<file path="config.mk">
export PLATFORM = ihp-sg13g2
export DESIGN_NAME = phase_seq
export DESIGN_NICKNAME = d
export VERILOG_FILES = /design/src/rtl/phase_seq_pkg.sv /design/src/rtl/phase_seq_retire_counter.sv /design/src/rtl/phase_seq.sv
export SDC_FILE = /design/constraint.sdc
export NUM_CORES = 1
export LEC_CHECK = 0
export BUFFER_PORTS_ARGS = -buffer_cell sg13g2_buf_2
export CAP_MARGIN = 20
export CORE_MARGIN = 22
export CORE_UTILIZATION = 55
export DETAILED_ROUTE_END_ITERATION = 10
export PLACE_DENSITY_LB_ADDON = 0.15
export REMOVE_ABC_BUFFERS = 1
export SLEW_MARGIN = 20
export SYNTH_ARGS = -nofsm -noshare
export SYNTH_HDL_FRONTEND = slang
export SYNTH_SLANG_ARGS = --single-unit
</file>
<file path="constraint.sdc">
create_clock -name CLK -period 2.9 [get_ports CLK]
set_input_delay 0 -clock CLK [delete_from_list [all_inputs] [get_ports CLK]]
set_output_delay 0 -clock CLK [all_outputs]
set_load 0.005 [all_outputs]
</file>
<file path="src/rtl/phase_seq_pkg.sv">
// phase_seq_pkg: shared state encoding and one-hot phase helpers for the phase sequencer.
package phase_seq_pkg;

    typedef enum logic [1:0] {
        ST_HALTED,
        ST_RUN,
        ST_STEP
    } state_e;

    localparam int MAX_PH = 32;

    // Rotates the low n bits left by one; bit n-1 wraps to bit0 and bits above n stay clear.
    function automatic logic [MAX_PH-1:0] rot_onehot(input logic [MAX_PH-1:0] v, input int n);
        logic [MAX_PH-1:0] r;
        r = '0;
        r[0] = v[n-1];
        for (int i = 1; i < MAX_PH; i++)
            r[i] = (i < n) ? v[i-1] : 1'b0;
        return r;
    endfunction

    function automatic logic is_onehot(input logic [MAX_PH-1:0] v);
        return $onehot(v);
    endfunction

endpackage

</file>
<file path="src/rtl/phase_seq_retire_counter.sv">
// retire_counter: retired-instruction counter with synchronous clear and a registered wrap pulse.
module retire_counter #(
    parameter int CNT_W = 16
) (
    input  logic             clk,
    input  logic             rst_n,
    input  logic             inc,
    input  logic             clr,
    output logic [CNT_W-1:0] count,
    output logic             wrap
);

    logic [CNT_W-1:0] count_q, count_d;
    logic             wrap_q, wrap_d;

    always_comb begin
        count_d = clr ? '0 : inc ? count_q + 1'b1 : count_q;
        wrap_d  = !clr && inc && (count_q == '1);
    end

    always_ff @(posedge clk or negedge rst_n) begin
        if (!rst_n) begin
            count_q <= '0;
            wrap_q  <= 1'b0;
        end else begin
            count_q <= count_d;
            wrap_q  <= wrap_d;
        end
    end

    assign count = count_q;
    assign wrap  = wrap_q;

endmodule

</file>
<file path="src/rtl/phase_seq.sv">
// phase_seq: one-hot N-phase instruction sequencer with stall, boundary halt, single-step
// and a retired-instruction counter.
module phase_seq
    import phase_seq_pkg::*;
#(
    parameter int N_PHASES = 5,
    parameter int CNT_W    = 16
) (
    input  logic                CLK,
    input  logic                RST_N,
    input  logic                RUN_EN,
    input  logic                STEP_REQ,
    input  logic                HALT_REQ,
    input  logic                STALL,
    input  logic                CNT_CLR,
    output logic [N_PHASES-1:0] PHASE,
    output logic                ADV,
    output logic                HALTED,
    output logic [CNT_W-1:0]    RETIRED,
    output logic                WRAP
);

    if (N_PHASES < 2 || N_PHASES > MAX_PH) begin : g_bad_n_phases
        $error("phase_seq: N_PHASES must be in 2..%0d", MAX_PH);
    end

    localparam logic [N_PHASES-1:0] PH_FIRST = N_PHASES'(1);

    state_e              state_q, state_d;
    logic [N_PHASES-1:0] phase_q, phase_d;
    logic                halt_pend_q, halt_pend_d;
    logic                active, valid, adv, boundary;

    assign active   = (state_q != ST_HALTED);
    assign valid    = is_onehot(MAX_PH'(phase_q));
    assign adv      = active && !STALL;
    // A corrupted phase word never counts as a boundary, so an SEU cannot retire.
    assign boundary = adv && valid && phase_q[N_PHASES-1];

    always_comb begin
        state_d     = state_q;
        phase_d     = phase_q;
        halt_pend_d = halt_pend_q;
        case (state_q)
            ST_HALTED: begin
                phase_d     = PH_FIRST;
                halt_pend_d = 1'b0;
                state_d     = RUN_EN ? ST_RUN : STEP_REQ ? ST_STEP : ST_HALTED;
            end
            ST_RUN, ST_STEP: begin
                if (!valid)
                    phase_d = PH_FIRST;
                else if (adv)
                    phase_d = N_PHASES'(rot_onehot(MAX_PH'(phase_q), N_PHASES));
                if (state_q == ST_RUN && HALT_REQ && !boundary)
                    halt_pend_d = 1'b1;
                if (boundary && (state_q == ST_STEP || halt_pend_q || HALT_REQ || !RUN_EN)) begin
                    state_d     = ST_HALTED;
                    phase_d     = PH_FIRST;
                    halt_pend_d = 1'b0;
                end
            end
            default: begin
                state_d     = ST_HALTED;
                phase_d     = PH_FIRST;
                halt_pend_d = 1'b0;
            end
        endcase
    end

    always_ff @(posedge CLK or negedge RST_N) begin
        if (!RST_N) begin
            state_q     <= ST_HALTED;
            phase_q     <= PH_FIRST;
            halt_pend_q <= 1'b0;
        end else begin
            state_q     <= state_d;
            phase_q     <= phase_d;
            halt_pend_q <= halt_pend_d;
        end
    end

    assign PHASE  = active ? phase_q : '0;
    assign ADV    = adv;
    assign HALTED = !active;

    retire_counter #(.CNT_W(CNT_W)) u_retire_counter (
        .clk   (CLK),
        .rst_n (RST_N),
        .inc   (boundary),
        .clr   (CNT_CLR),
        .count (RETIRED),
        .wrap  (WRAP)
    );

endmodule

</file>
* After elaboration in Yosys (flattened, before gate mapping)
Cells that the tools add are included.
Word-level totals: register bits after elaboration 25, input bits 7, output and inout port bits 24
Cells by class: reductions and logical operators 20, equality and inequality tests 7, add/sub/neg operators 5, muxes and demuxes 14
Operator list (count):
- $mux 16 | 2
- $mux 5 | 5
- $add 16x1->16 const B | 1
- $eq 16x16->1 const B | 1
- $logic_and 1x1->1 | 8
- $mux 2 | 3
- $logic_not 1->1 | 5
- $add 1x1->2 | 2
- $add 3x1->4 | 1
- $eq 4x1->1 const B | 1
- $ne 4x4->1 const B | 1
- $pmux 2 s2 | 1
- $reduce_bool 2->1 | 2
- $add 2x2->3 | 1
- $logic_or 1x1->1 | 3
- $mux 1 | 3
- $ne 3x3->1 const B | 1
- $eq 2x1->1 const B | 1
- $eq 2x2->1 const B | 1
- $logic_not 2->1 | 1
- $ne 2x2->1 const B | 1
- $reduce_or 2->1 | 1

* Longest topological paths before layout
Gate-level depths: netlist (run 1).
depth after elaboration 11, mapped depth 7, depth with buffers taken out 5

* By module
A second synthesis (run 1) with hierarchy kept.
Unflattened totals: cell total of the unflattened synthesis 141, area total of the unflattened synthesis 2396.7 sq um
Modules (own cells, without submodules):
- retire_counter | area each 1491.4 sq um, sequential area each 832.8 sq um, instances 1, cells an instance 81
- phase_seq | area each 905.3 sq um, sequential area each 391.9 sq um, instances 1, cells an instance 60

* Worst setup path before layout (run 1)
Ideal clock, no wire load.
kind flip-flop to flip-flop, start point reg u_retire_counter.count_q[5] (netlist: u_retire_counter.count[5]), end point reg u_retire_counter.count_q[15] (netlist: u_retire_counter.count[15]), data required time 2.778 ns, stages on the path, launching flop included 6, clock period less this slack 1.186 ns, path slack 1.714 ns, path buffers 0, arrival time 1.064 ns, path through dfrbpq_1 > nand4_1 > nor2_2 > nand4_1 > nor4_1 > mux2_1
Between the ends: cells in the longest elaborated chain, start to end 3
Ends and longest elaborated chain:
- start, declared | RTL line phase_seq_retire_counter.sv:13 | logic [CNT_W-1:0] count_q, count_d;
- start signal, assigned | RTL line phase_seq_retire_counter.sv:26 | count_q <= count_d;
- $add 16x1->16 | RTL line phase_seq_retire_counter.sv:17 | count_d = clr ? '0 : inc ? count_q + 1'b1 : count_q;
- $mux 16 (2 in a row) | RTL line phase_seq_retire_counter.sv:17
No other way between the ends. The select of a mux whose other input is x is not followed. A chain may end at the register's enable or synchronous reset.

* Worst setup path after layout (run 1)
start point reg phase_q[1], end point reg u_retire_counter.count_q[5] (netlist: u_retire_counter.count[5])
Between the ends: cells in the longest elaborated chain, start to end 7
Ends and longest elaborated chain:
- start, declared | RTL line phase_seq.sv:30 | logic [N_PHASES-1:0] phase_q, phase_d;
- start signal, assigned | RTL line phase_seq.sv:78 | phase_q <= phase_d;
- $add 1x1->2 (not written as such) | RTL line phase_seq_pkg.sv:23 | return $onehot(v);
- $add 2x2->3 (not written as such) | RTL line phase_seq_pkg.sv:23
- $add 3x1->4 (not written as such) | RTL line phase_seq_pkg.sv:23
- $eq 4x1->1 | RTL line phase_seq_pkg.sv:23
- $logic_and 1x1->1 (2 in a row) | RTL line phase_seq.sv:38 | assign boundary = adv && valid && phase_q[N_PHASES-1];
- $reduce_bool 2->1 (no source line)
No other way between the ends.

==> results of run 1 <==
## worst paths after layout
| check | end | start | slack [ns] |
|---|---|---|---|
| worst max-delay path | u_retire_counter.count[5]$_DFFE_PN0P_ | phase_q[1]$_DFFE_PN0P_ | 1.43 |
| worst min-delay path | phase_q[2]$_DFFE_PN0P_ | RST_N | 0.03 |
| worst max register to register | u_retire_counter.count[5]$_DFFE_PN0P_ | phase_q[1]$_DFFE_PN0P_ | 1.43 |
| worst min register to register | state_q[0]$_DFFE_PN0P_ | state_q[1]$_DFFE_PN0P_ | 0.30 |
| max in group asynchronous | u_retire_counter.count[0]$_DFFE_PN0P_ | RST_N | 2.39 |
| min in group CLK | phase_q[3]$_DFFE_PN0P_ | STALL | 0.03 |
## synth_stat cells, types with 4 or more instances
cell type	instances	share of area, %
mux2_1	14	9.5
o21ai_1	7	2.4
nor2_1	30	8.1
nand4_1	5	2.0
nand3_1	4	1.4
a21oi_1	6	2.0
buf_4	4	2.2
dfrbpq_1	25	46
nor4_1	7	2.8
nor2b_1	23	7.8
nand2_1	10	2.7
inv_1	5	1.0
nor3_1	5	1.7
## layout make-up
type                            instances  share of cell area, %
Sequential cell                        25                  40.32
Timing Repair Buffer                   45                  13.14
Clock buffer                            5                  2.389
Clock inverter                          3                 0.5376
Multi-Input combinational cell        127                  42.71
Inverter                                5                 0.8961
## power breakdown
part | switching, mW | internal [mW]
Clock | 0.0773 | 0.0669
Combinational | 0.112 | 0.0834
Sequential | 0.0243 | 0.509
Total | 0.213 | 0.660
## sequential cells by signal, summed over array words and instances, names as in the netlist
register and flops:
u_retire_counter.count 16, state_q 2, halt_pend_q 1, u_retire_counter.wrap 1, phase_q 5
## logic make-up (layout without fill, tap and decap cells)
kind of cell | count (synthesis) | in the layout | synth area share [%]
compound gates | 14 | 14 | 4.936
buf+inv | 15 | 58 | 6.018
flops | 25 | 25 | 45.64
simple gates | 98 | 98 | 33.40
mux | 14 | 14 | 9.466
xor+xnor | 1 | 1 | 0.5409
## routing by layer
| metal | vias to the layer above | routed length [microns] | track usage (%) |
|---|---|---|---|
| Metal2 | 530 | 2752 | 15.11 |
| Metal3 | 29 | 2030 | 8.495 |
| Metal1 | 677 | - | - |
| Metal4 | 0 | 198 | 0.2313 |
| Metal5 | - | 0 | 0 |
==> metrics.csv, run 1 <==
metric,value,unit
outcome,"complete, no violations",
first_global_vias,1310,
grt_setup_unrepaired,no,
worst-path-max-fanout,8,
dp.final_hpwl,3.884,mm
post-route-worst-setup-slack,1.426,ns
area.growth.synth_to_final,13.18,%
most_frequent_cells_in_the_layout,"nor2_1, buf_2, dfrbpq_1, nor2b_1, mux2_1",
core_area,4736,sq um
place_worst_setup_slack,1.446,ns
min_path_type,in -> async,
final_area,3037,sq um
slew-limit-headroom,82.27,%
setup_violations,0,
critPathMaxStageDelay,0.38,ns
grt_pass1_wl,7.963,mm
cts.sinks,25,
report.final.slew_viol_count,0,
postSynthCellCount,167,
yosys_warnings,1,
fin_crit_share,50.83,%
avgViaCountPerCell,5.886,
postSynthRegisterBits,25,
maxCapViolations,0,
max_clock_freq,678.4,MHz
utilization_after_layout,64.14,%
critPathRequiredTime,2.99,ns
wl,4.981,mm
clk_pin_slew,0.05,ns
worst_ir_drop_vdd,0.002084,V
post_cts_hold_buffer_count,2,
worst_setup_path_end_kind,register,
ant_nets,0,
critical_path_depth,6,
timing.clock.skew,0.002212,ns
tns,0,ns
syn-mean-instance-area,16.07,sq um
route.vias.total,1236,
crit_buf_inv,1,
r2r_cells,6,
clockRootBuffer,buf_4,
cts_tree,done,
floorplan.initialDensity,56.67,%
synth_cell_types,30,
drt_initial_violations,56,
total_routing_usage_reported_by_global_routing,5.727,%
design.final.nets,216,
grt_max_degree,9,
antenna_violations_before_repair,0,
final_hold_viol_count,0,
path_delay_family,compound AO/OA/AOI/OAI gates,
period_minus_slack,1.474,ns
port_buffers,30,
cp_cell_sequence,"xor2_1, mux2_1, a221oi_1, buf_1, nand3b_1, mux2_1",
synth-main-ff-cell,dfrbpq_1,
fp.dieH,113.9,microns
kind_of_critical_path,reg -> reg,
ctsLongestPathBuffers,2,
firstDrtPassIters,4,
postPlaceCellArea,2916,sq um
worst-slew-pin-transition,0.4445,ns
total_power,872.9,uW
htree_levels,2,
cts.repair_timing.setup_buffer_count,0,
leakagePower,124.2,nW
synth.yosys.seq_area_share,45.64,%
placedCellCount,200,
post_drt_wl_per_cell,23.72,microns
startpoint_type,register,
drv_fanout,0,
drt_drc_violations_left,0,
grt-ovfl-total,0,
synthesis.area,2683,sq um
floorplan.die.width,113.9,microns
filler_cell_count,233,
floorplan.tapcells,0,
die_area,12960,sq um
drive_gt1_share,19.05,%
cts-buffers-inserted,5,
finalHoldWorstSlack,0.03396,ns
num_rows,18,
ctsResizeCount,0,
diodes,0,
worst_path_most_repeated_cell,mux2_1,
power_per_cell_area,287.4,nW/um^2
io_pins,31,
post_layout_nonfiller_instances,210,
gpl_congestion,0.4967,
multiInputGateArea,1297,sq um
clkLatencyLatePin,0.20,ns
worst_path_max_delay_cell,a221oi_1,
timing.critical_path.arrival,1.56,ns
area.sequential,1225,sq um
(Power assumes the default switching activity.)
==> run 2: changes to the inputs <==
Settings changed: CORE_UTILIZATION 55 to 50.
Clock period 2.9 ns to 1.3 ns, I/O delays scaled along.
==> run 2 against run 1 <==
- cell area up 6.5%
- critical path type unchanged
- critical path depth is the same
- worst setup slack got worse by 1.4 ns
- sequential power grew 120%
- utilization is 2.4 points lower
- flip-flop and latch count is the same
- non-clock buffer count grew 17
- die area is 6.1% higher
==> metrics.csv, run 2 (same netlist as run 1, synthesis figures left out) <==
metric,value,unit
outcome,"complete, no violations",
ctsLongestPathBuffers,2,
floorplan.initialDensity,51.21,%
htree_levels,2,
share_clk_of_total_power,15.0,%
total_routing_usage_reported_by_global_routing,5.184,%
cp_cell_sequence,"nand2_1, nor3_2, nand4_1, buf_2, nor4_1, mux2_1",
worst-slew-pin-transition,0.2281,ns
antenna_violations_before_repair,0,
cts.sinks,25,
diodes,0,
timing.hold.worst.start,HALT_REQ,
drv_fanout,0,
dp.final_hpwl,3.897,mm
cts-buffers-inserted,5,
setup_violations,0,
p_comb_share,28.9,%
power.switching,531.4,uW
avgViaCountPerCell,5.907,
area.sequential,1230,sq um
drt_initial_violations,73,
ant_nets,0,
finalHoldWorstSlack,0.03915,ns
filler_cell_count,286,
grt_pass1_wl,8.035,mm
kind_of_critical_path,reg -> reg,
grt_setup_unrepaired,yes,
die_area,13750,sq um
post_drt_wl_per_cell,22.68,microns
cts_tree,done,
critPathRequiredTime,1.38,ns
drive_gt1_share,23.79,%
leakagePower,138.8,nW
io_pins,31,
layout_commonest_cell,buf_2,
period_minus_slack,1.266,ns
slew-limit-headroom,90.90,%
worst_setup_path_end_kind,register,
postPlaceCellArea,2990,sq um
clkLatencyLatePin,0.20,ns
report.final.slew_viol_count,0,
drt_drc_violations_left,0,
timing.clock.skew,0.003779,ns
route.vias.total,1341,
fin_crit_share,97.41,%
critPathMaxStageDelay,0.24,ns
firstDrtPassIters,4,
area.growth.synth_to_final,20.55,%
final_area,3235,sq um
clk_pin_slew,0.05,ns
critPathLaunch,u_retire_counter.count[0]$_DFFE_PN0P_,
num_rows,19,
core_area,5240,sq um
floorplan.tapcells,0,
clockRootBuffer,buf_4,
critPathCapture,u_retire_counter.count[14]$_DFFE_PN0P_,
startpoint_type,register,
worst_ir_drop_vdd,0.007756,V
grt-ovfl-total,0,
port_buffers,30,
design.final.nets,233,
p_sw_share,24.94,%
final_hold_viol_count,0,
power.share.sequential,56.1,%
gpl_congestion,0.4985,
timing.critical_path.arrival,1.35,ns
intPower,1.599,mW
worst-path-max-fanout,5,
maxCapViolations,0,
r2r_cells,6,
largest_register_ff_count,16,
register_to_register_setup_slack,0.03,ns
power_per_cell_area,658.6,nW/um^2
max_clock_freq,789.7,MHz
multiInputGateArea,1343,sq um
tns,0,ns
r2r-end,u_retire_counter.count[14]$_DFFE_PN0P_,
fp.dieH,117.3,microns
grt_max_degree,9,
worst_path_max_delay_cell,dfrbpq_1,
worstReg2RegStart,u_retire_counter.count[0]$_DFFE_PN0P_,
first_global_vias,1341,
most_frequent_cells_in_the_layout,"buf_2, nor2_1, buf_1, nor2b_1, dfrbpq_1",
floorplan.die.width,117.3,microns
min_path_type,in -> reg,
wl,5.148,mm
run 2: cell type report:
class | instances | share of cell area, %
clock buffers | 5 | 2.243
inverters | 5 | 0.8413
clock inverters | 3 | 0.5048
repair buffers | 62 | 16.88
multi-input cells | 127 | 41.50
flip-flops and latches | 25 | 38.03
run 2: per-layer routing:
layer | global-route usage [%] | up-vias | routed length, microns
Metal4 | 0 | 0 | 114
Metal5 | 0 | - | 0
Metal1 | - | 707 | -
Metal2 | 13.81 | 612 | 2864
Metal3 | 7.704 | 22 | 2170
run 2: stage by stage:
step | util, % | instances | power (mW) | setup slack [ns]
6_report | 61.74 | 227 | 2.131 | 0.03367
4_1_cts | 59.42 | 220 | 1.997 | 0.006293
2_1_floorplan | - | 157 | 1.461 | -0.2841
5_1_grt | 61.74 | 227 | 2.235 | -0.03397
3_3_place_gp | 57.06 | 210 | 1.644 | 0.05199
3_5_place_dp | 57.06 | 210 | 1.664 | 0.003007
run 2: power groups by stage:
stage                     logic [mW]  clock network (mW)  registers [mW]
after floorplan                0.270                   0            1.19
after global placement         0.444                   0            1.20
after detailed placement       0.459                   0            1.21
after CTS                      0.470               0.336            1.19
after global routing           0.673               0.359            1.20
final                          0.616               0.320            1.19
run 2: critical path: cells and delay by family, from the launching register on:
kind                   cells  cell delay [ns]
muxes                      1             0.20
buffers and inverters      1             0.14
and+or+nand+nor            4             0.58
DFF                        1             0.24
run 2: how the worst min path moves through the flow:
| stage | to | slack (ns) | cells after the start |
|---|---|---|---|
| finish | halt_pend_q$_DFFE_PN0P_ | 0.04 | 3 |
| global placement | state_q[0]$_DFFE_PN0P_ | 0.19 | 3 |
| detailed placement | state_q[0]$_DFFE_PN0P_ | 0.20 | 3 |
| floorplan | ADV | 0.03 | 1 |
| global route | phase_q[4]$_DFFE_PN0P_ | 0.03 | 3 |
| CTS | phase_q[4]$_DFFE_PN0P_ | 0.03 | 3 |
run 2: what timing repair did:
| action | CTS | global route |
|---|---|---|
| endpoints found under the hold margin | 2 | 0 |
| resized for setup | 1 | 10 |
| pin swaps | 0 | 4 |
| hold buffers | 2 | 0 |
| endpoints found under the setup margin | 1 | 20 |
| setup buffers | 0 | 7 |
==> run 3: changes to the inputs <==
Settings changed: ABC_AREA from default to 1, CORE_UTILIZATION 50 to 49.
==> run 3 against run 2 <==
- the run now ends with negative setup slack unresolved
- register-to-register slack got worse by 0.07 ns
- critical path depth rose by 4
- sequential power fell by 4%
- sequential share of layout area is 2.9 points higher
- synthesized cell count down 4.2%
- wire length fell by 6.9%
- hold slack worse by 0.0026 ns
- utilization grew 2.6 points
- highest routed layer is now Metal5
- worst setup slack worse by 0.073 ns
==> metrics.csv, run 3 <==
metric,value,unit
outcome,"complete, but fails checks",
violations,negative setup slack,
worst-path-max-fanout,4,
slew-limit-headroom,91.69,%
worst_path_max_delay_cell,dfrbpq_1,
worst_setup_path_end_kind,register,
critPathLaunch,u_retire_counter.count[3]$_DFFE_PN0P_,
max_clock_freq,746.6,MHz
power_per_cell_area,560.3,nW/um^2
filler_cell_count,262,
wl_metal4,65,microns
post_layout_nonfiller_instances,233,
design.final.nets,239,
synth.yosys.seq_area_share,52.49,%
critPathMaxStageDelay,0.22,ns
total_power,1.685,mW
cts-buffers-inserted,5,
grt_max_degree,9,
diodes,0,
worst-slew-pin-transition,0.2085,ns
report.final.slew_viol_count,0,
leakagePower,116.0,nW
first_global_vias,1238,
gpl_congestion,0.4918,
most_frequent_cells_in_the_layout,"buf_2, buf_1, inv_1, nand2_1, dfrbpq_1",
cts_tree,done,
yosys-top-cells-area,"dfrbpq_1, nand2_1, inv_1",
io_pins,31,
synth_cell_types,22,
worst_path_most_repeated_cell,nor3_2,
maxCapViolations,0,
placedCellCount,206,
kind_of_critical_path,reg -> reg,
antenna_violations_before_repair,0,
port_buffers,30,
setup_violations,2,
worstReg2RegStart,u_retire_counter.count[3]$_DFFE_PN0P_,
cp_cell_sequence,"inv_2, nor3_2, nand4_1, buf_1, nor3_2, nand3_1, nor3_2, nand3_1, nand2_1, nor2b_2",
area.sequential,1230,sq um
floorplan.die.width,113.0,microns
dp.final_hpwl,3.588,mm
final_hold_viol_count,0,
timing.critical_path.arrival,1.45,ns
synthesis.area,2333,sq um
timing.clock.skew,0.006319,ns
clockRootBuffer,buf_2,
grt-ovfl-total,0,
total_routing_usage_reported_by_global_routing,5.211,%
ant_nets,0,
postSynthRegisterBits,25,
wl,4.795,mm
htree_levels,2,
grt_pass1_wl,7.300,mm
min_path_type,in -> async,
multiInputGateArea,983.4,sq um
area.growth.synth_to_final,28.85,%
post-route-worst-setup-slack,-0.03945,ns
die_area,12770,sq um
period_minus_slack,1.339,ns
floorplan.tapcells,0,
fin_crit_share,103.0,%
yosysTopAreaCell,dfrbpq_1,
grt_setup_unrepaired,yes,
drt_initial_violations,69,
fp.dieH,113.0,microns
syn-mean-instance-area,14.58,sq um
drive_gt1_share,24.89,%
metal3_routed_length,1.948,mm
drt_drc_violations_left,0,
worst_ir_drop_vdd,0.003703,V
synthMostInstantiatedCell,nand2_1,
post_drt_wl_per_cell,20.58,microns
netlist_top_cells_count,"nand2_1, inv_1, dfrbpq_1",
avgViaCountPerCell,5.472,
synth_largest_type_area_fraction,52.49,%
largest_register_ff_count,16,
cts.sinks,25,
critPathRequiredTime,1.41,ns
drv_fanout,0,
floorplan.initialDensity,49.96,%
num_rows,18,
clk_pin_slew,0.08,ns
layout_commonest_cell,buf_2,
postSynthCellCount,160,
firstDrtPassIters,4,
wl_metal2,2.779,mm
yosys_warnings,1,
core_area,4670,sq um
startpoint_type,register,
synth-main-ff-cell,dfrbpq_1,
clkLatencyLatePin,0.21,ns
ctsLongestPathBuffers,2,
route.vias.total,1275,
[run 3: cell count changes after synthesis, sizes merged, moves of 3 or more]
cell	previous run	this run
mux2	14	0
inv	5	27
nor2b	23	1
a21oi	6	9
nand2	10	30
or4	3	0
nor2	32	19
buf	8	2
nor4	8	1
nand3	4	15
o21ai	7	15
[run 3: metal layers]
| layer | global-route usage, % | part of all wire (%) |
|---|---|---|
| Metal5 | 0 | 0.063 |
| Metal4 | 0 | 1.4 |
| Metal3 | 7.356 | 41 |
| Metal2 | 14.44 | 58 |
[run 3: power by group]
part	switching [mW]	internal, mW
Clock	0.164	0.0843
Sequential	0.0289	1.11
Combinational	0.183	0.117
Total	0.376	1.31
[run 3: repair_timing]
action	CTS	global route
endpoints found under the hold margin	6	0
setup buffers	7	9
setup endpoints to repair	2	20
hold buffers	4	0
pin swaps	0	5
gates resized for setup	0	14
[run 3: cell type report]
type / count / share of cell area (%)
inverters: 27 / 5.009
flip-flops and latches: 25 / 40.92
multi-input cells: 106 / 32.71
clock buffers: 5 / 1.509
clock inverters: 3 / 0.5432
repair buffers: 67 / 19.31
[run 3: kinds of logic (layout without fill, tap and decap cells)]
logic type	after synthesis	count (layout)	synth area share (%)
DFF	25	25	52.49
AOI/OAI and AO/OA	24	24	9.331
and+or+nand+nor	78	78	28.62
buffers and inverters	29	102	7.076
xor gates and xnor gates	4	4	2.488
[run 3: final timing paths]
path                                                          end  slack [ns]  depth (start not counted)
setup reg to reg           u_retire_counter.count[15]$_DFFE_PN0P_       -0.04                         10
hold reg to reg                           halt_pend_q$_DFFE_PN0P_        0.31                          2
hold / removal              u_retire_counter.count[2]$_DFFE_PN0P_        0.04                          1
max in group asynchronous   u_retire_counter.count[9]$_DFFE_PN0P_        0.88                          3
setup / recovery           u_retire_counter.count[15]$_DFFE_PN0P_       -0.04                         10
min in group CLK                           phase_q[4]$_DFFE_PN0P_        0.13                          5
[run 3: worst max-delay path: cells and delay by family (launching register included)]
family                 cells  cell delay (ns)
AND/OR/NAND/NOR            8             0.87
flip-flops                 1             0.22
buffers and inverters      2             0.16
[run 3: through the flow]
| step | hold WS (ns) | worst slack, ns | cell area [sq um] | util (%) | setup TNS [ns] |
|---|---|---|---|---|---|
| detailed placement | 0.1684 | 0.003408 | 2720 | 58.24 | 0 |
| global route | 0.007942 | -0.1172 | 3006 | 64.37 | -0.4922 |
| CTS | 0.02641 | 0.008160 | 2898 | 62.04 | 0 |
| global placement | 0.1676 | 0.05925 | 2720 | 58.24 | 0 |
| floorplan | 0.03965 | -0.06177 | 2317 | - | -0.5887 |
| finish | 0.03650 | -0.03945 | 3006 | 64.37 | -0.06804 |
